File: config.mk
export PLATFORM = ihp-sg13g2
export DESIGN_NAME = decode_issue_scheduler
export DESIGN_NICKNAME = d
export VERILOG_FILES = /design/src/rtl/decode_issue_scheduler.sv
export SDC_FILE = /design/constraint.sdc
export NUM_CORES = 1
export LEC_CHECK = 0
export BUFFER_PORTS_ARGS = -buffer_cell sg13g2_buf_2
export CORE_ASPECT_RATIO = 0.8
export CORE_MARGIN = 20
export CORE_UTILIZATION = 45
export CTS_CLUSTER_SIZE = 5
export DETAILED_ROUTE_END_ITERATION = 16
export GPL_TIMING_DRIVEN = 0
export PLACE_DENSITY = 0.76
export SETUP_SLACK_MARGIN = 0.1
export SLEW_MARGIN = 10
export SYNTH_ARGS = -nofsm -noshare
export SYNTH_HDL_FRONTEND = slang
export SYNTH_SLANG_ARGS = --single-unit
File: constraint.sdc
create_clock -name clk -period 3.42 [get_ports clk]
set_input_delay 1.026 -clock clk [delete_from_list [all_inputs] [get_ports clk]]
set_output_delay 1.026 -clock clk [all_outputs]
set_load 0.005 [all_outputs]
File: src/rtl/decode_issue_scheduler.sv
// Issue scheduler between decode and execute: scoreboards in-flight register
// writes, reserves the single register-file write port, and holds decode while
// a branch is unresolved. A taken branch produces a one-cycle flush pulse.
module decode_issue_scheduler #(
    parameter int ALU_LAT  = 2,
    parameter int LOAD_LAT = 4,
    parameter int ZERO_REG = 31,
    parameter int CNT_W    = 16
) (
    input  logic             clk,
    input  logic             reset_n,
    input  logic             issue_valid,
    output logic             issue_ready,
    input  logic [4:0]       rs1,
    input  logic             rs1_used,
    input  logic [4:0]       rs2,
    input  logic             rs2_used,
    input  logic [4:0]       rd,
    input  logic             rd_write,
    input  logic             is_load,
    input  logic             is_branch,
    input  logic             br_resolve,
    input  logic             br_taken,
    output logic             flush,
    output logic             wb_now,
    output logic [31:0]      pending,
    output logic [CNT_W-1:0] stall_count
);

    localparam int SB_W = $clog2(LOAD_LAT + 1);

    typedef enum logic {
        ST_RUN     = 1'b0,
        ST_BR_WAIT = 1'b1
    } state_t;

    state_t            state_q, state_d;
    logic              issue_fire;
    logic              wr_issue;
    logic [SB_W-1:0]   wr_lat;
    logic              hazard_raw, hazard_waw, hazard_port;
    logic [LOAD_LAT:1] slot_q, slot_d;
    logic [CNT_W-1:0]  stall_q, stall_d;

    assign issue_fire = issue_valid & issue_ready;
    // Branches never claim a destination even if decode flags rd_write.
    assign wr_issue   = issue_fire & ~is_branch & rd_write;
    assign wr_lat     = is_load ? SB_W'(LOAD_LAT) : SB_W'(ALU_LAT);

    // Hazard terms from current decode inputs against registered state.
    // Only ALU ops can collide on the write port: a load lands beyond any
    // writeback already scheduled, so only slot[ALU_LAT+1] needs checking.
    always_comb begin
        hazard_raw  = (rs1_used & pending[rs1]) | (rs2_used & pending[rs2]);
        hazard_waw  = rd_write & pending[rd];
        hazard_port = rd_write & ~is_load & slot_q[ALU_LAT+1];
    end

    // Per-register countdown of cycles until the in-flight write lands.
    generate
        for (genvar gi = 0; gi < 32; gi++) begin : g_sb
            if (gi == ZERO_REG) begin : g_zero
                assign pending[gi] = 1'b0;
            end else begin : g_entry
                localparam logic [4:0] REG_IDX = 5'(gi);
                logic [SB_W-1:0] cnt_q, cnt_d;

                // Decrement toward zero; a new write to this register reloads it.
                always_comb begin
                    cnt_d = cnt_q;
                    if (cnt_q != '0) begin
                        cnt_d = cnt_q - SB_W'(1);
                    end
                    if (wr_issue && (rd == REG_IDX)) begin
                        cnt_d = wr_lat;
                    end
                end

                // Counter register, cleared on reset.
                always_ff @(posedge clk) begin
                    if (!reset_n) begin
                        cnt_q <= '0;
                    end else begin
                        cnt_q <= cnt_d;
                    end
                end

                assign pending[gi] = (cnt_q != '0);
            end
        end
    endgenerate

    // Write-port reservation: slots shift toward slot[1]; an issue books slot[L].
    generate
        for (genvar gi = 1; gi <= LOAD_LAT; gi++) begin : g_slot
            logic shifted_in;
            if (gi == LOAD_LAT) begin : g_top
                assign shifted_in = 1'b0;
            end else begin : g_mid
                assign shifted_in = slot_q[gi+1];
            end
            assign slot_d[gi] = shifted_in | (wr_issue & (wr_lat == SB_W'(gi)));
        end
    endgenerate

    // Slot register, cleared on reset so in-flight writebacks are discarded.
    always_ff @(posedge clk) begin
        if (!reset_n) begin
            slot_q <= '0;
        end else begin
            slot_q <= slot_d;
        end
    end

    assign wb_now = slot_q[1];

    // FSM state register.
    always_ff @(posedge clk) begin
        if (!reset_n) begin
            state_q <= ST_RUN;
        end else begin
            state_q <= state_d;
        end
    end

    // FSM next state: wait after an issued branch until execution resolves it.
    always_comb begin
        state_d = state_q;
        case (state_q)
            ST_RUN: begin
                if (issue_fire && is_branch) begin
                    state_d = ST_BR_WAIT;
                end
            end
            ST_BR_WAIT: begin
                if (br_resolve) begin
                    state_d = ST_RUN;
                end
            end
        endcase
    end

    // FSM outputs: ready only in RUN without hazards; flush on taken resolve.
    always_comb begin
        issue_ready = 1'b0;
        flush       = 1'b0;
        case (state_q)
            ST_RUN: begin
                issue_ready = ~(hazard_raw | hazard_waw | hazard_port);
            end
            ST_BR_WAIT: begin
                flush = br_resolve & br_taken;
            end
        endcase
    end

    // Saturating count of cycles where decode offered an instruction but was held.
    always_comb begin
        stall_d = stall_q;
        if (issue_valid && !issue_ready && (stall_q != '1)) begin
            stall_d = stall_q + CNT_W'(1);
        end
    end

    // Stall counter register.
    always_ff @(posedge clk) begin
        if (!reset_n) begin
            stall_q <= '0;
        end else begin
            stall_q <= stall_d;
        end
    end

    assign stall_count = stall_q;

endmodule

-- Word-level counts from Yosys, hierarchy flattened
Index checks and enable logic that the tools add are counted.
- register bits: 114
- input bits: 25
- output and inout port bits: 51
- logic and storage cells: 299
- $add $sub $neg: 32
- order comparisons: 3
- equal/unequal tests: 35
- multiplexer cells: 74
- bitwise gates (word level): 23
- reduce and logical (&&, ||, !) cells: 98
- operator list (cell ; count):
    $mux 3 ; 63
    $reduce_bool 3->1 ; 31
    $sub 3x1->3 const B ; 31
    $eq 5x5->1 const B ; 15
    $reduce_bool 2->1 ; 31
    $eq 5x4->1 const B ; 8
    $logic_and 1x1->1 ; 34
    $eq 5x3->1 const B ; 4
    $lt 5x6->1 const B ; 3
    $add 16x1->16 const B ; 1
    $ne 16x16->1 const B ; 1
    $bmux 1 s5 ; 3
    $and 1x1->1 ; 13
    $eq 5x2->1 const B ; 2
    $mux 1 ; 7
    $eq 3x2->1 const B ; 2
    $or 1x1->1 ; 6
    $eq 5x1->1 const B ; 1
    $logic_not 5->1 ; 1
    $not 1->1 ; 4
    $eq 3x1->1 const B ; 1
    $eq 3x3->1 const B ; 1
    $pmux 1 s2 ; 1
    $logic_not 1->1 ; 1

-- Logic depth before layout (Yosys ltp)
Gate-level depths: netlist of run 1.
- depth in word-level cells: 14
- gate-level depth with buffers: 14
- mapped depth without buffers: 11

-- Least setup slack after synthesis of run 1
OpenSTA, ideal clock, no wires.
- kind: input-to-output
- start point: in rs1[1]
- end point: out issue_ready
- arrival time: 2.325 ns
- required time: 2.394 ns
- setup slack: 0.069 ns
- stages: 11
- buffers on the path: 3
- path through: buf_2 > or4_1 > mux4_1 > a221oi_1 > mux2_1 > a221oi_1 > or3_1 > or2_1 > inv_1 > buf_4 > buf_2
- longest elaborated chain between the ends: 8
- RTL lines (what ; RTL line ; source):
    start, declared ; 14 ; input logic [4:0] rs1,
    $bmux 1 s5 ; 54 ; hazard_raw = (rs1_used & pending[rs1]) | (rs2_used & pending[rs2]);
    $mux 1 (not written as such) ; 54 ;
    $and 1x1->1 ; 54 ;
    $or 1x1->1 ; 54 ;
    $or 1x1->1 (2 in series) ; 149 ; issue_ready = ~(hazard_raw | hazard_waw | hazard_port);
    $not 1->1 ; 149 ;
    $mux 1 ; 147 ; case (state_q)
    end, declared ; 13 ; output logic issue_ready,
No other way between the ends. The select of a mux whose other input is x is not followed.

-- Worst setup path in the final report of run 1
Same ends and word-level chain as after synthesis.

==> reports/qor.txt, run 1 <==
worst hold path stage count: 1
Bufs on Longest Clock Path: 3
H-tree depth: 5
Switch Pwr: 730 uW
crit start category: input port
Post-Syn Area: 0.0121 mm2
CP max FO: 8
worst vdd ir: 0.00407 V
FP Rows: 38
storage element area: 0.00558 mm2
vias: 6,876
Final min period: 3.67 ns
core footprint: 0.0263 mm2
status: finished, violations left
Port Buf Inserts: 69
TAP cells: 0
Worst Hold Endpoint: slot_q[1]$_SDFF_PN0_
predominant post-synthesis flop cell: dfrbpq_1
multiplexer area fraction after synthesis: 0.0365
Filler Cell Count: 1,368
ANT nets after route: 0
maxcap violations: 0
CP Launch Point: rs1[1]
Die Height: 187 um
complex-gate fraction of the synthesized area: 0.169
1st-iter DRT viols: 528
Initial Util: 0.460
Final period util: 1.07
sequential area share after synthesis: 0.462
worst hold margin: 0.271 ns
Final setup viols: 1
setup ws final: -0.250 ns
footprint of the multi-input gates: 0.00571 mm2
R2R cell count: 19
R2R Setup Slk: 0.25 ns
area leader, netlist: dfrbpq_1
Num CTS Buffers: 49
die area: 0.0417 mm2
Cell Int Power: 3330 uW
simple-gate portion of the synthesized area: 0.261
most frequent cells in the layout: 114 x dfrbpq_1, 114 x tiehi, 89 x buf_2, 81 x buf_1, 73 x a21oi_1
Worst Path Arrival: 2.64 ns
clock power share: 0.484
vias in the first global route: 6,663
layout cell share with drive strength beyond 1: 0.170
yosys warns: 1
antenna violations before repair: 0
ANT cells: 0
TritonCTS clock tree: done
skew final: 0.0102 ns
area grow syn2layout: 31.8%
DR DRC count: 0
r2r endpoint: g_sb[19].g_entry.cnt_q[1]$_SDFFE_PN0P_
Synth top area share: 0.462
fmax: 272 MHz
CTS Root Cell: buf_8
Sequential Power Share: 0.451
most used cell along the critical path: buf_16
CP Cell Sequence: buf_4, buf_2, buf_8, a221oi_1, nor4_2, mux2_1, a221oi_1, or3_1, or2_1, inv_2, buf_8, buf_16, buf_16, buf_16
DPL Wire Length: 23,800 um
Reg-to-Reg Start: g_sb[29].g_entry.cnt_q[0]$_SDFFE_PN0P_
CTS Sinks: 114
first-pass GRT wire length: 47,500 um
Synth Register Bits: 114
Placement Setup Slack: -0.568 ns
worst slew pin tran: 0.672 ns
cells after synthesis: 774
CTS clk-pin slew, worst paths: 0.02 ns
crit path capture type: primary output
Comb power frac: 0.065
pins over their fanout limit: 1
Worst-Skew Late Latency: 0.37 ns
Slew Limit Fails: 0
Slew HR: 0.732
Data required, critical path: 2.39 ns
placed instance count: 993
RSZ-0062 raised after global routing: yes
Final nets: 1,093
routability congestion estimate from global placement: 0.526
Cell Pwr Density: 255 mW/mm2
Yosys cell types: 36
largest family of logic cells by synthesized area: simple AND/OR/NAND/NOR gates
wire per inst: 29.7 um
gr ovfl total: 0
Post-Route WL: 32,100 um
hold wc startpoint: slot_q[2]$_SDFF_PN0_
Post-CTS Hold Fix Bufs: 0
chip width: 223 um
largest net degree at the start of global routing: 17
post-synthesis xor/xnor area fraction: 0.00240
TNS Setup: -0.250 ns
DR vias/cell: 6.37
average size of a mapped cell: 15.6 um2
Area contributors post-synth: dfrbpq_1 46%, a21oi_1 5.5%, a221oi_1 4.9%, nor3_1 4.5%, nand3_1 4.3%
switching power share of the total: 0.180
Fin. Hold Viols: 0
Hold Path Class: flip-flop to flip-flop
Non-Filler Instances: 1,080
failing checks: fanout limit, setup timing
kind of critical path: input port to primary output
total track usage: 0.101
leak pwr: 0.754 uW
Top Ports: 76
iteration count of the initial detailed-routing pass: 5
Critical Path Max Stage Delay: 0.25 ns
Critical Path Slowest Stage Cell: a221oi_1
## critical path, delay by kind of cell
kind	cells	cell delay, ns
AO/OA/AOI/OAI	2	0.50
buffers and inverters	8	0.62
multiplexers	1	0.13
AND/OR/NAND/NOR	3	0.38
## metal layers
| layer | global-route usage | up-vias | routed length [um] |
|---|---|---|---|
| Metal2 | 0.241 | 3166 | 15300 |
| Metal4 | 0.00525 | 10 | 1970 |
| Metal5 | 0 | - | 88 |
| Metal3 | 0.168 | 320 | 14800 |
| Metal1 | - | 3380 | - |
## state kept, by name, indices dropped and copies added, names as in the netlist
name	flops
g_sb.g_entry.cnt_q	93
stall_count	16
slot_q	4
state_q	1
## metrics by stage
stage / cell area [um2] / util / power [uW]
4_1_cts: 15800 / 0.603 / 4050
3_3_place_gp: 13600 / 0.516 / 2040
2_1_floorplan: 12900 / - / 1970
6_report: 15900 / 0.606 / 4060
5_1_grt: 15900 / 0.606 / 4160
3_5_place_dp: 13800 / 0.526 / 2060
## cell type report
class                      count  share of cell area
clock buffer                  49              0.0944
multi-input combinational    543               0.359
clock inverter                14             0.00478
buffer                        57              0.0386
inverter                      58              0.0200
sequential                   114               0.351
timing repair buffer         130              0.0806
tie                          115              0.0524
## cell families after synthesis
family,after synthesis
compound gates,192
buf+inv,115
simple gates,328
xor+xnor,2
flops,114
other cells,2
mux,21
## synth_stat cells (2+ instances only)
cell and number:
nor2_1 56, o21ai_1 51, nand2b_1 14, nand3_1 57
buf_1 33, nor3_2 13, nor4_1 13, nor3_1 60
or2_1 5, buf_4 2, mux2_1 18, nand2_1 20
nand3b_1 7, a21o_1 14, or3_1 12, a221oi_1 41
inv_1 57, buf_2 19, nor2b_1 12, a21oi_1 73
or4_1 5, a22oi_1 13, and4_1 7, mux4_1 3
buf_8 3, nor2_2 3, and3_1 7, and2_1 31
dfrbpq_1 114, nor4_2 2, nand4_1 4
## repair_timing
item                       in CTS  in global routing
gates resized for setup        34                 10
setup buffers                  17                  7
pin swaps                      13                  5
setup endpoints to repair       1                  1
## worst max-delay path by stage
| stage | endpoint | slack (ns) | depth (start not counted) |
|---|---|---|---|
| 3_5_place_dp | issue_ready | -0.57 | 14 |
| 6_report | issue_ready | -0.25 | 14 |
| 5_1_grt | issue_ready | -0.28 | 14 |
| 2_1_floorplan | issue_ready | 0.11 | 11 |
| 4_1_cts | issue_ready | -0.14 | 15 |
| 3_3_place_gp | issue_ready | -0.40 | 13 |
## power groups by stage
stage / combinational [uW] / clock (uW) / sequential, uW
floorplan: 131 / 0 / 1840
global placement: 197 / 0 / 1840
detailed placement: 211 / 0 / 1840
CTS: 249 / 1970 / 1830
global route: 284 / 2040 / 1830
finish: 265 / 1970 / 1830
No activity file was read; power rests on OpenSTA's default activity.
==> inputs of run 2 (changes only) <==
Settings changed: SKIP_CTS_REPAIR_TIMING set to 1.
==> reports/qor.txt, run 2 (synthesis results as in run 1) <==
maxcap violations: 0 (unchanged)
most frequent cells in the layout: 114 x dfrbpq_1, 114 x tiehi, 98 x buf_1, 92 x buf_2, 73 x a21oi_1 (was 114 x dfrbpq_1, 114 x tiehi, 89 x buf_2, 81 x buf_1, 73 x a21oi_1)
failing checks: fanout limit, setup timing (unchanged)
DPL Wire Length: 23,800 um (unchanged)
vias in the first global route: 6,579 (was 6,663)
status: finished, violations left (unchanged)
kind of critical path: input port to flip-flop (was input port to primary output)
H-tree depth: 5 (unchanged)
largest net degree at the start of global routing: 17 (unchanged)
pins over their fanout limit: 1 (unchanged)
DR vias/cell: 6.36 (was 6.37)
Reg-to-Reg Start: g_sb[29].g_entry.cnt_q[0]$_SDFFE_PN0P_ (unchanged)
1st-iter DRT viols: 583 (was 528)
CTS Sinks: 114 (unchanged)
R2R cell count: 27 (was 19)
TAP cells: 0 (unchanged)
wire per inst: 29.9 um (was 29.7 um)
Fin. Hold Viols: 0 (unchanged)
Final period util: 1.09 (was 1.07)
CTS clk-pin slew, worst paths: 0.02 ns (about the same)
RSZ-0062 raised after global routing: yes (unchanged)
Die Height: 187 um (unchanged)
crit start category: input port (unchanged)
Crit path buffers/inverters: 21 (was 8)
layout cell share with drive strength beyond 1: 0.182 (was 0.170)
DR WL Metal3: 14,600 um (was 14,800 um)
vias: 7,075 (was 6,876)
hold wc startpoint: slot_q[2]$_SDFF_PN0_ (unchanged)
Cell Pwr Density: 247 mW/mm2 (was 255 mW/mm2)
TritonCTS clock tree: done (unchanged)
Slew Limit Fails: 0 (unchanged)
area grow syn2layout: 36.6% (was 31.8%)
CP top delay family: buffers and inverters (unchanged)
fmax: 269 MHz (was 272 MHz)
FP Rows: 38 (unchanged)
Final setup viols: 44 (was 1)
antenna violations before repair: 0 (unchanged)
Non-Filler Instances: 1,112 (was 1,080)
Critical Path Max Stage Delay: 0.19 ns (was 0.25 ns)
worst slew pin tran: 0.611 ns (was 0.672 ns)
die area: 0.0417 mm2 (unchanged)
ANT cells: 0 (unchanged)
TNS Setup: -5.74 ns (was -0.250 ns)
max reg flops: 93 (unchanged)
most used cell along the critical path: buf_1 (was buf_16)
Data required, critical path: 3.64 ns (was 2.39 ns)
Critical Path Slowest Stage Cell: and4_1 (was a221oi_1)
Worst Hold Endpoint: slot_q[1]$_SDFF_PN0_ (unchanged)
Routed Metal4 length: 2490 um (was 1970 um)
Num CTS Buffers: 49 (unchanged)
placed cell area: 0.0138 mm2 (unchanged)
Top Ports: 76 (unchanged)
total track usage: 0.0991 (was 0.101)
first-pass GRT wire length: 46,500 um (was 47,500 um)
routability congestion estimate from global placement: 0.526 (unchanged)
iteration count of the initial detailed-routing pass: 5 (unchanged)
core footprint: 0.0263 mm2 (unchanged)
Final min period: 3.72 ns (was 3.67 ns)
worst vdd ir: 0.00410 V (was 0.00407 V)
worst hold path stage count: 1 (unchanged)
R2R Setup Slk: -0.08 ns (was 0.25 ns)
gr ovfl total: 0 (unchanged)
chip width: 223 um (unchanged)
Bufs on Longest Clock Path: 3 (unchanged)
Worst-Skew Late Latency: 0.37 ns (about the same)
final instance area: 0.0165 mm2 (was 0.0159 mm2)
Reg with most FFs: g_sb.g_entry.cnt_q (unchanged)
placed instance count: 993 (unchanged)
Metal2 Routed Length: 16,000 um (was 15,300 um)
setup ws final: -0.303 ns (was -0.250 ns)
Port Buf Inserts: 69 (unchanged)
Post-Route WL: 33,300 um (was 32,100 um)
Stages on worst setup path: 30 (was 14)
Slew HR: 0.756 (was 0.732)
Final nets: 1,125 (was 1,093)
crit path capture type: flip-flop (was primary output)
leak pwr: 0.739 uW (was 0.754 uW)
r2r endpoint: g_sb[25].g_entry.cnt_q[1]$_SDFFE_PN0P_ (was g_sb[19].g_entry.cnt_q[1]$_SDFFE_PN0P_)
ANT nets after route: 0 (unchanged)
Hold Path Class: flip-flop to flip-flop (unchanged)
Initial Util: 0.460 (unchanged)
skew final: 0.00855 ns (was 0.0102 ns)
Worst Path Arrival: 3.94 ns (was 2.64 ns)
CP max FO: 8 (unchanged)
DR DRC count: 0 (unchanged)
final design utilization: 0.629 (was 0.606)
CTS Root Cell: buf_8 (unchanged)
==> run 2: cell types whose count changed in the layout (fill, tap and decap cells not counted), sizes merged <==
cell,before,now
buf,236,268
==> run 2: worst reg2reg max path, stage delays in order (launching register included) <==
cell      delay (ns)
dfrbpq_1        0.20
nor3_1          0.51
nor3_2          0.14
nor4_2          0.19
mux2_1          0.14
a221oi_1        0.13
or3_1           0.19
buf_1           0.07
buf_1           0.07
buf_1           0.07
buf_1           0.07
buf_1           0.08
buf_1           0.08
buf_1           0.08
buf_1           0.07
buf_1           0.08
buf_1           0.07
buf_1           0.06
buf_1           0.07
buf_2           0.08
buf_2           0.08
nor4_2          0.17
buf_2           0.15
buf_2           0.10
buf_8           0.08
buf_8           0.07
nand3_1         0.11
a221oi_1        0.17
==> run 2: cell type report <==
| class | count | area, um2 |
|---|---|---|
| Clock inverter | 14 | 76.2 |
| Sequential cell | 114 | 5580 |
| Buffer | 57 | 729 |
| Inverter | 58 | 319 |
| Timing Repair Buffer | 162 | 1730 |
| Fill cell | 1301 | 9760 |
| Clock buffer | 49 | 1500 |
| Tie cell | 115 | 835 |
| Multi-Input combinational cell | 543 | 5740 |
==> run 2: metal layers <==
layer   up-vias  global-route usage  part of all wire
Metal4       22             0.00470             0.075
Metal5        -                   0            0.0062
Metal2     3227               0.234              0.48
Metal1     3442                   -                 -
Metal3      384               0.167              0.44
==> run 2: power by group <==
part	internal [uW]	switching (uW)
clock network	1400	569
logic	128	159
registers	1820	8.14
total	3350	736
==> run 2: worst max-delay path by stage <==
stage                                        endpoint  slack, ns    from
2_1_floorplan                             issue_ready       0.11  rs1[1]
3_3_place_gp                              issue_ready      -0.40  rs1[2]
3_5_place_dp                              issue_ready      -0.57   rd[0]
4_1_cts                                   issue_ready      -0.58  rs1[2]
5_1_grt        g_sb[25].g_entry.cnt_q[1]$_SDFFE_PN0P_      -0.40   rd[0]
6_report       g_sb[25].g_entry.cnt_q[1]$_SDFFE_PN0P_      -0.30   rd[0]
==> run 2: metrics by stage <==
stage / hold slack (ns) / total power (uW) / worst slack [ns]
after detailed placement: 0.264 / 2060 / -0.568
final: 0.267 / 4080 / -0.303
after global placement: 0.252 / 2040 / -0.402
after floorplan: 0.249 / 1970 / 0.109
after CTS: 0.272 / 4010 / -0.583
after global routing: 0.279 / 4180 / -0.397
==> inputs of run 3 (changes only) <==
Settings changed: GPL_TIMING_DRIVEN 0 to not set.
==> reports/qor.txt, run 3 (synthesis results as in run 1) <==
Initial Util: 0.460 (unchanged)
Final min period: 3.35 ns (was 3.72 ns)
Bufs on Longest Clock Path: 3 (unchanged)
Comb power frac: 0.053 (was 0.070)
TAP cells: 0 (unchanged)
Post-Route WL: 28,700 um (was 33,300 um)
crit path capture type: flip-flop (unchanged)
Num CTS Buffers: 49 (unchanged)
Worst-Skew Late Latency: 0.37 ns (about the same)
most frequent cells in the layout: 114 x dfrbpq_1, 114 x tiehi, 89 x buf_1, 78 x buf_2, 73 x a21oi_1 (was 114 x dfrbpq_1, 114 x tiehi, 98 x buf_1, 92 x buf_2, 73 x a21oi_1)
antenna violations before repair: 0 (unchanged)
first-pass GRT wire length: 43,400 um (was 46,500 um)
pins over their fanout limit: 1 (unchanged)
ANT cells: 0 (unchanged)
area grow syn2layout: 28.7% (was 36.6%)
Slew Limit Fails: 0 (unchanged)
Final setup viols: 0 (was 44)
DPL Wire Length: 21,900 um (was 23,800 um)
kind of critical path: input port to flip-flop (unchanged)
CTS Sinks: 114 (unchanged)
layout cell share with drive strength beyond 1: 0.148 (was 0.182)
chip width: 223 um (unchanged)
skew final: 0.00648 ns (was 0.00855 ns)
CTS Root Cell: buf_8 (unchanged)
failing checks: fanout limit (was fanout limit, setup timing)
1st-iter DRT viols: 424 (was 583)
core footprint: 0.0263 mm2 (unchanged)
wire per inst: 26.8 um (was 29.9 um)
DR vias/cell: 6.27 (was 6.36)
crit path to: slot_q[2]$_SDFF_PN0_ (was g_sb[25].g_entry.cnt_q[1]$_SDFFE_PN0P_)
Die Height: 187 um (unchanged)
fmax: 298 MHz (was 269 MHz)
vias: 6,707 (was 7,075)
Reg with most FFs: g_sb.g_entry.cnt_q (unchanged)
routability congestion estimate from global placement: 0.509 (was 0.526)
Final nets: 1,082 (was 1,125)
switching power share of the total: 0.175 (was 0.180)
Hold Path Class: flip-flop to flip-flop (unchanged)
CTS clk-pin slew, worst paths: 0.02 ns (about the same)
Cell Pwr Density: 257 mW/mm2 (was 247 mW/mm2)
RSZ-0062 raised after global routing: yes (unchanged)
Final period util: 0.980 (was 1.09)
Cell Int Power: 3300 uW (was 3350 uW)
Slew HR: 0.756 (about the same)
Placement Setup Slack: 0.0408 ns (was -0.568 ns)
H-tree depth: 5 (unchanged)
iteration count of the initial detailed-routing pass: 5 (unchanged)
maxcap violations: 0 (unchanged)
footprint of the multi-input gates: 0.00567 mm2 (was 0.00574 mm2)
crit start category: input port (unchanged)
CP max FO: 8 (unchanged)
Critical Path Slowest Stage Cell: nor4_1 (was and4_1)
DR DRC count: 0 (unchanged)
ANT nets after route: 0 (unchanged)
R2R Setup Slk: 0.29 ns (was -0.08 ns)
final instance area: 0.0156 mm2 (was 0.0165 mm2)
FP Rows: 38 (unchanged)
Critical Path Max Stage Delay: 0.27 ns (was 0.19 ns)
worst vdd ir: 0.00749 V (was 0.00410 V)
clock power share: 0.489 (was 0.481)
status: finished, violations left (unchanged)
gr ovfl total: 0 (unchanged)
vias in the first global route: 6,416 (was 6,579)
Port Buf Inserts: 74 (was 69)
placed cell area: 0.0138 mm2 (about the same)
die area: 0.0417 mm2 (unchanged)
total track usage: 0.0905 (was 0.0991)
CP Launch Point: rs1[1] (was rd[0])
worst hold margin: 0.257 ns (was 0.267 ns)
Data required, critical path: 3.66 ns (was 3.64 ns)
Sequential Power Share: 0.458 (was 0.448)
Switch Pwr: 698 uW (was 736 uW)
leak pwr: 0.763 uW (was 0.739 uW)
Filler Cell Count: 1,406 (was 1,301)
largest net degree at the start of global routing: 17 (unchanged)
r2r endpoint: slot_q[2]$_SDFF_PN0_ (was g_sb[25].g_entry.cnt_q[1]$_SDFFE_PN0P_)
TNS Setup: 0 ns (was -5.74 ns)
max reg flops: 93 (unchanged)
most used cell along the critical path: buf_1 (unchanged)
final design utilization: 0.592 (was 0.629)
setup ws final: 0.0695 ns (was -0.303 ns)
Fin. Hold Viols: 0 (unchanged)
Worst Path Arrival: 3.59 ns (was 3.94 ns)
storage element area: 0.00558 mm2 (unchanged)
Top Ports: 76 (unchanged)
R2R cell count: 27 (unchanged)
Reg-to-Reg Start: g_sb[30].g_entry.cnt_q[0]$_SDFFE_PN0P_ (was g_sb[29].g_entry.cnt_q[0]$_SDFFE_PN0P_)
TritonCTS clock tree: done (unchanged)
worst slew pin tran: 0.612 ns (was 0.611 ns)
[run 3: changes by cell type in the layout (fill, tap and decap cells not counted), moves of 2 or more]
cell / change
buf_1: -9
nor4_1: +3
buf_8: -7
nor2_2: -5
nor3_2: -2
buf_4: -2
nor3_1: +2
buf_16: -11
nor4_2: -3
nor2_1: +5
buf_2: -14
[run 3: metrics by stage]
stage / total power (uW) / instances
2_1_floorplan: 1970 / 887
3_3_place_gp: 2040 / 987
3_5_place_dp: 2040 / 987
4_1_cts: 3990 / 1050
5_1_grt: 4110 / 1069
6_report: 4000 / 1069
[run 3: cell type report]
class	instances	area share
Inverter	58	0.0205
Clock buffer	49	0.0967
Tie cell	115	0.0536
Clock inverter	14	0.00490
Sequential cell	114	0.359
Timing Repair Buffer	176	0.101
Multi-Input combinational cell	543	0.364
[run 3: worst min path at each step]
stage                         startpoint                   end  depth (start not counted)
floorplan           slot_q[2]$_SDFF_PN0_  slot_q[1]$_SDFF_PN0_                          1
global placement    slot_q[4]$_SDFF_PN0_  slot_q[3]$_SDFF_PN0_                          1
detailed placement  slot_q[4]$_SDFF_PN0_  slot_q[3]$_SDFF_PN0_                          1
CTS                 slot_q[4]$_SDFF_PN0_  slot_q[3]$_SDFF_PN0_                          1
global route        slot_q[4]$_SDFF_PN0_  slot_q[3]$_SDFF_PN0_                          1
finish              slot_q[4]$_SDFF_PN0_  slot_q[3]$_SDFF_PN0_                          1
[run 3: worst max-delay path, delay by kind of cell]
family | cells | cell delay (ns)
AO/OA/AOI/OAI | 3 | 0.37
buffers and inverters | 22 | 1.46
multiplexers | 1 | 0.15
AND/OR/NAND/NOR | 4 | 0.56
[run 3: layer usage]
layer   vias up  wire, um  track usage
Metal2     3034     14400        0.226
Metal5        -        92            0
Metal4        8      1730      0.00164
Metal1     3361         -            -
Metal3      304     12400        0.145
[run 3: power by group through the flow]
stage | combinational (uW) | sequential, uW | clock [uW]
2_1_floorplan | 131 | 1840 | 0
3_3_place_gp | 191 | 1840 | 0
3_5_place_dp | 193 | 1840 | 0
4_1_cts | 195 | 1830 | 1970
5_1_grt | 232 | 1830 | 2050
6_report | 212 | 1830 | 1950
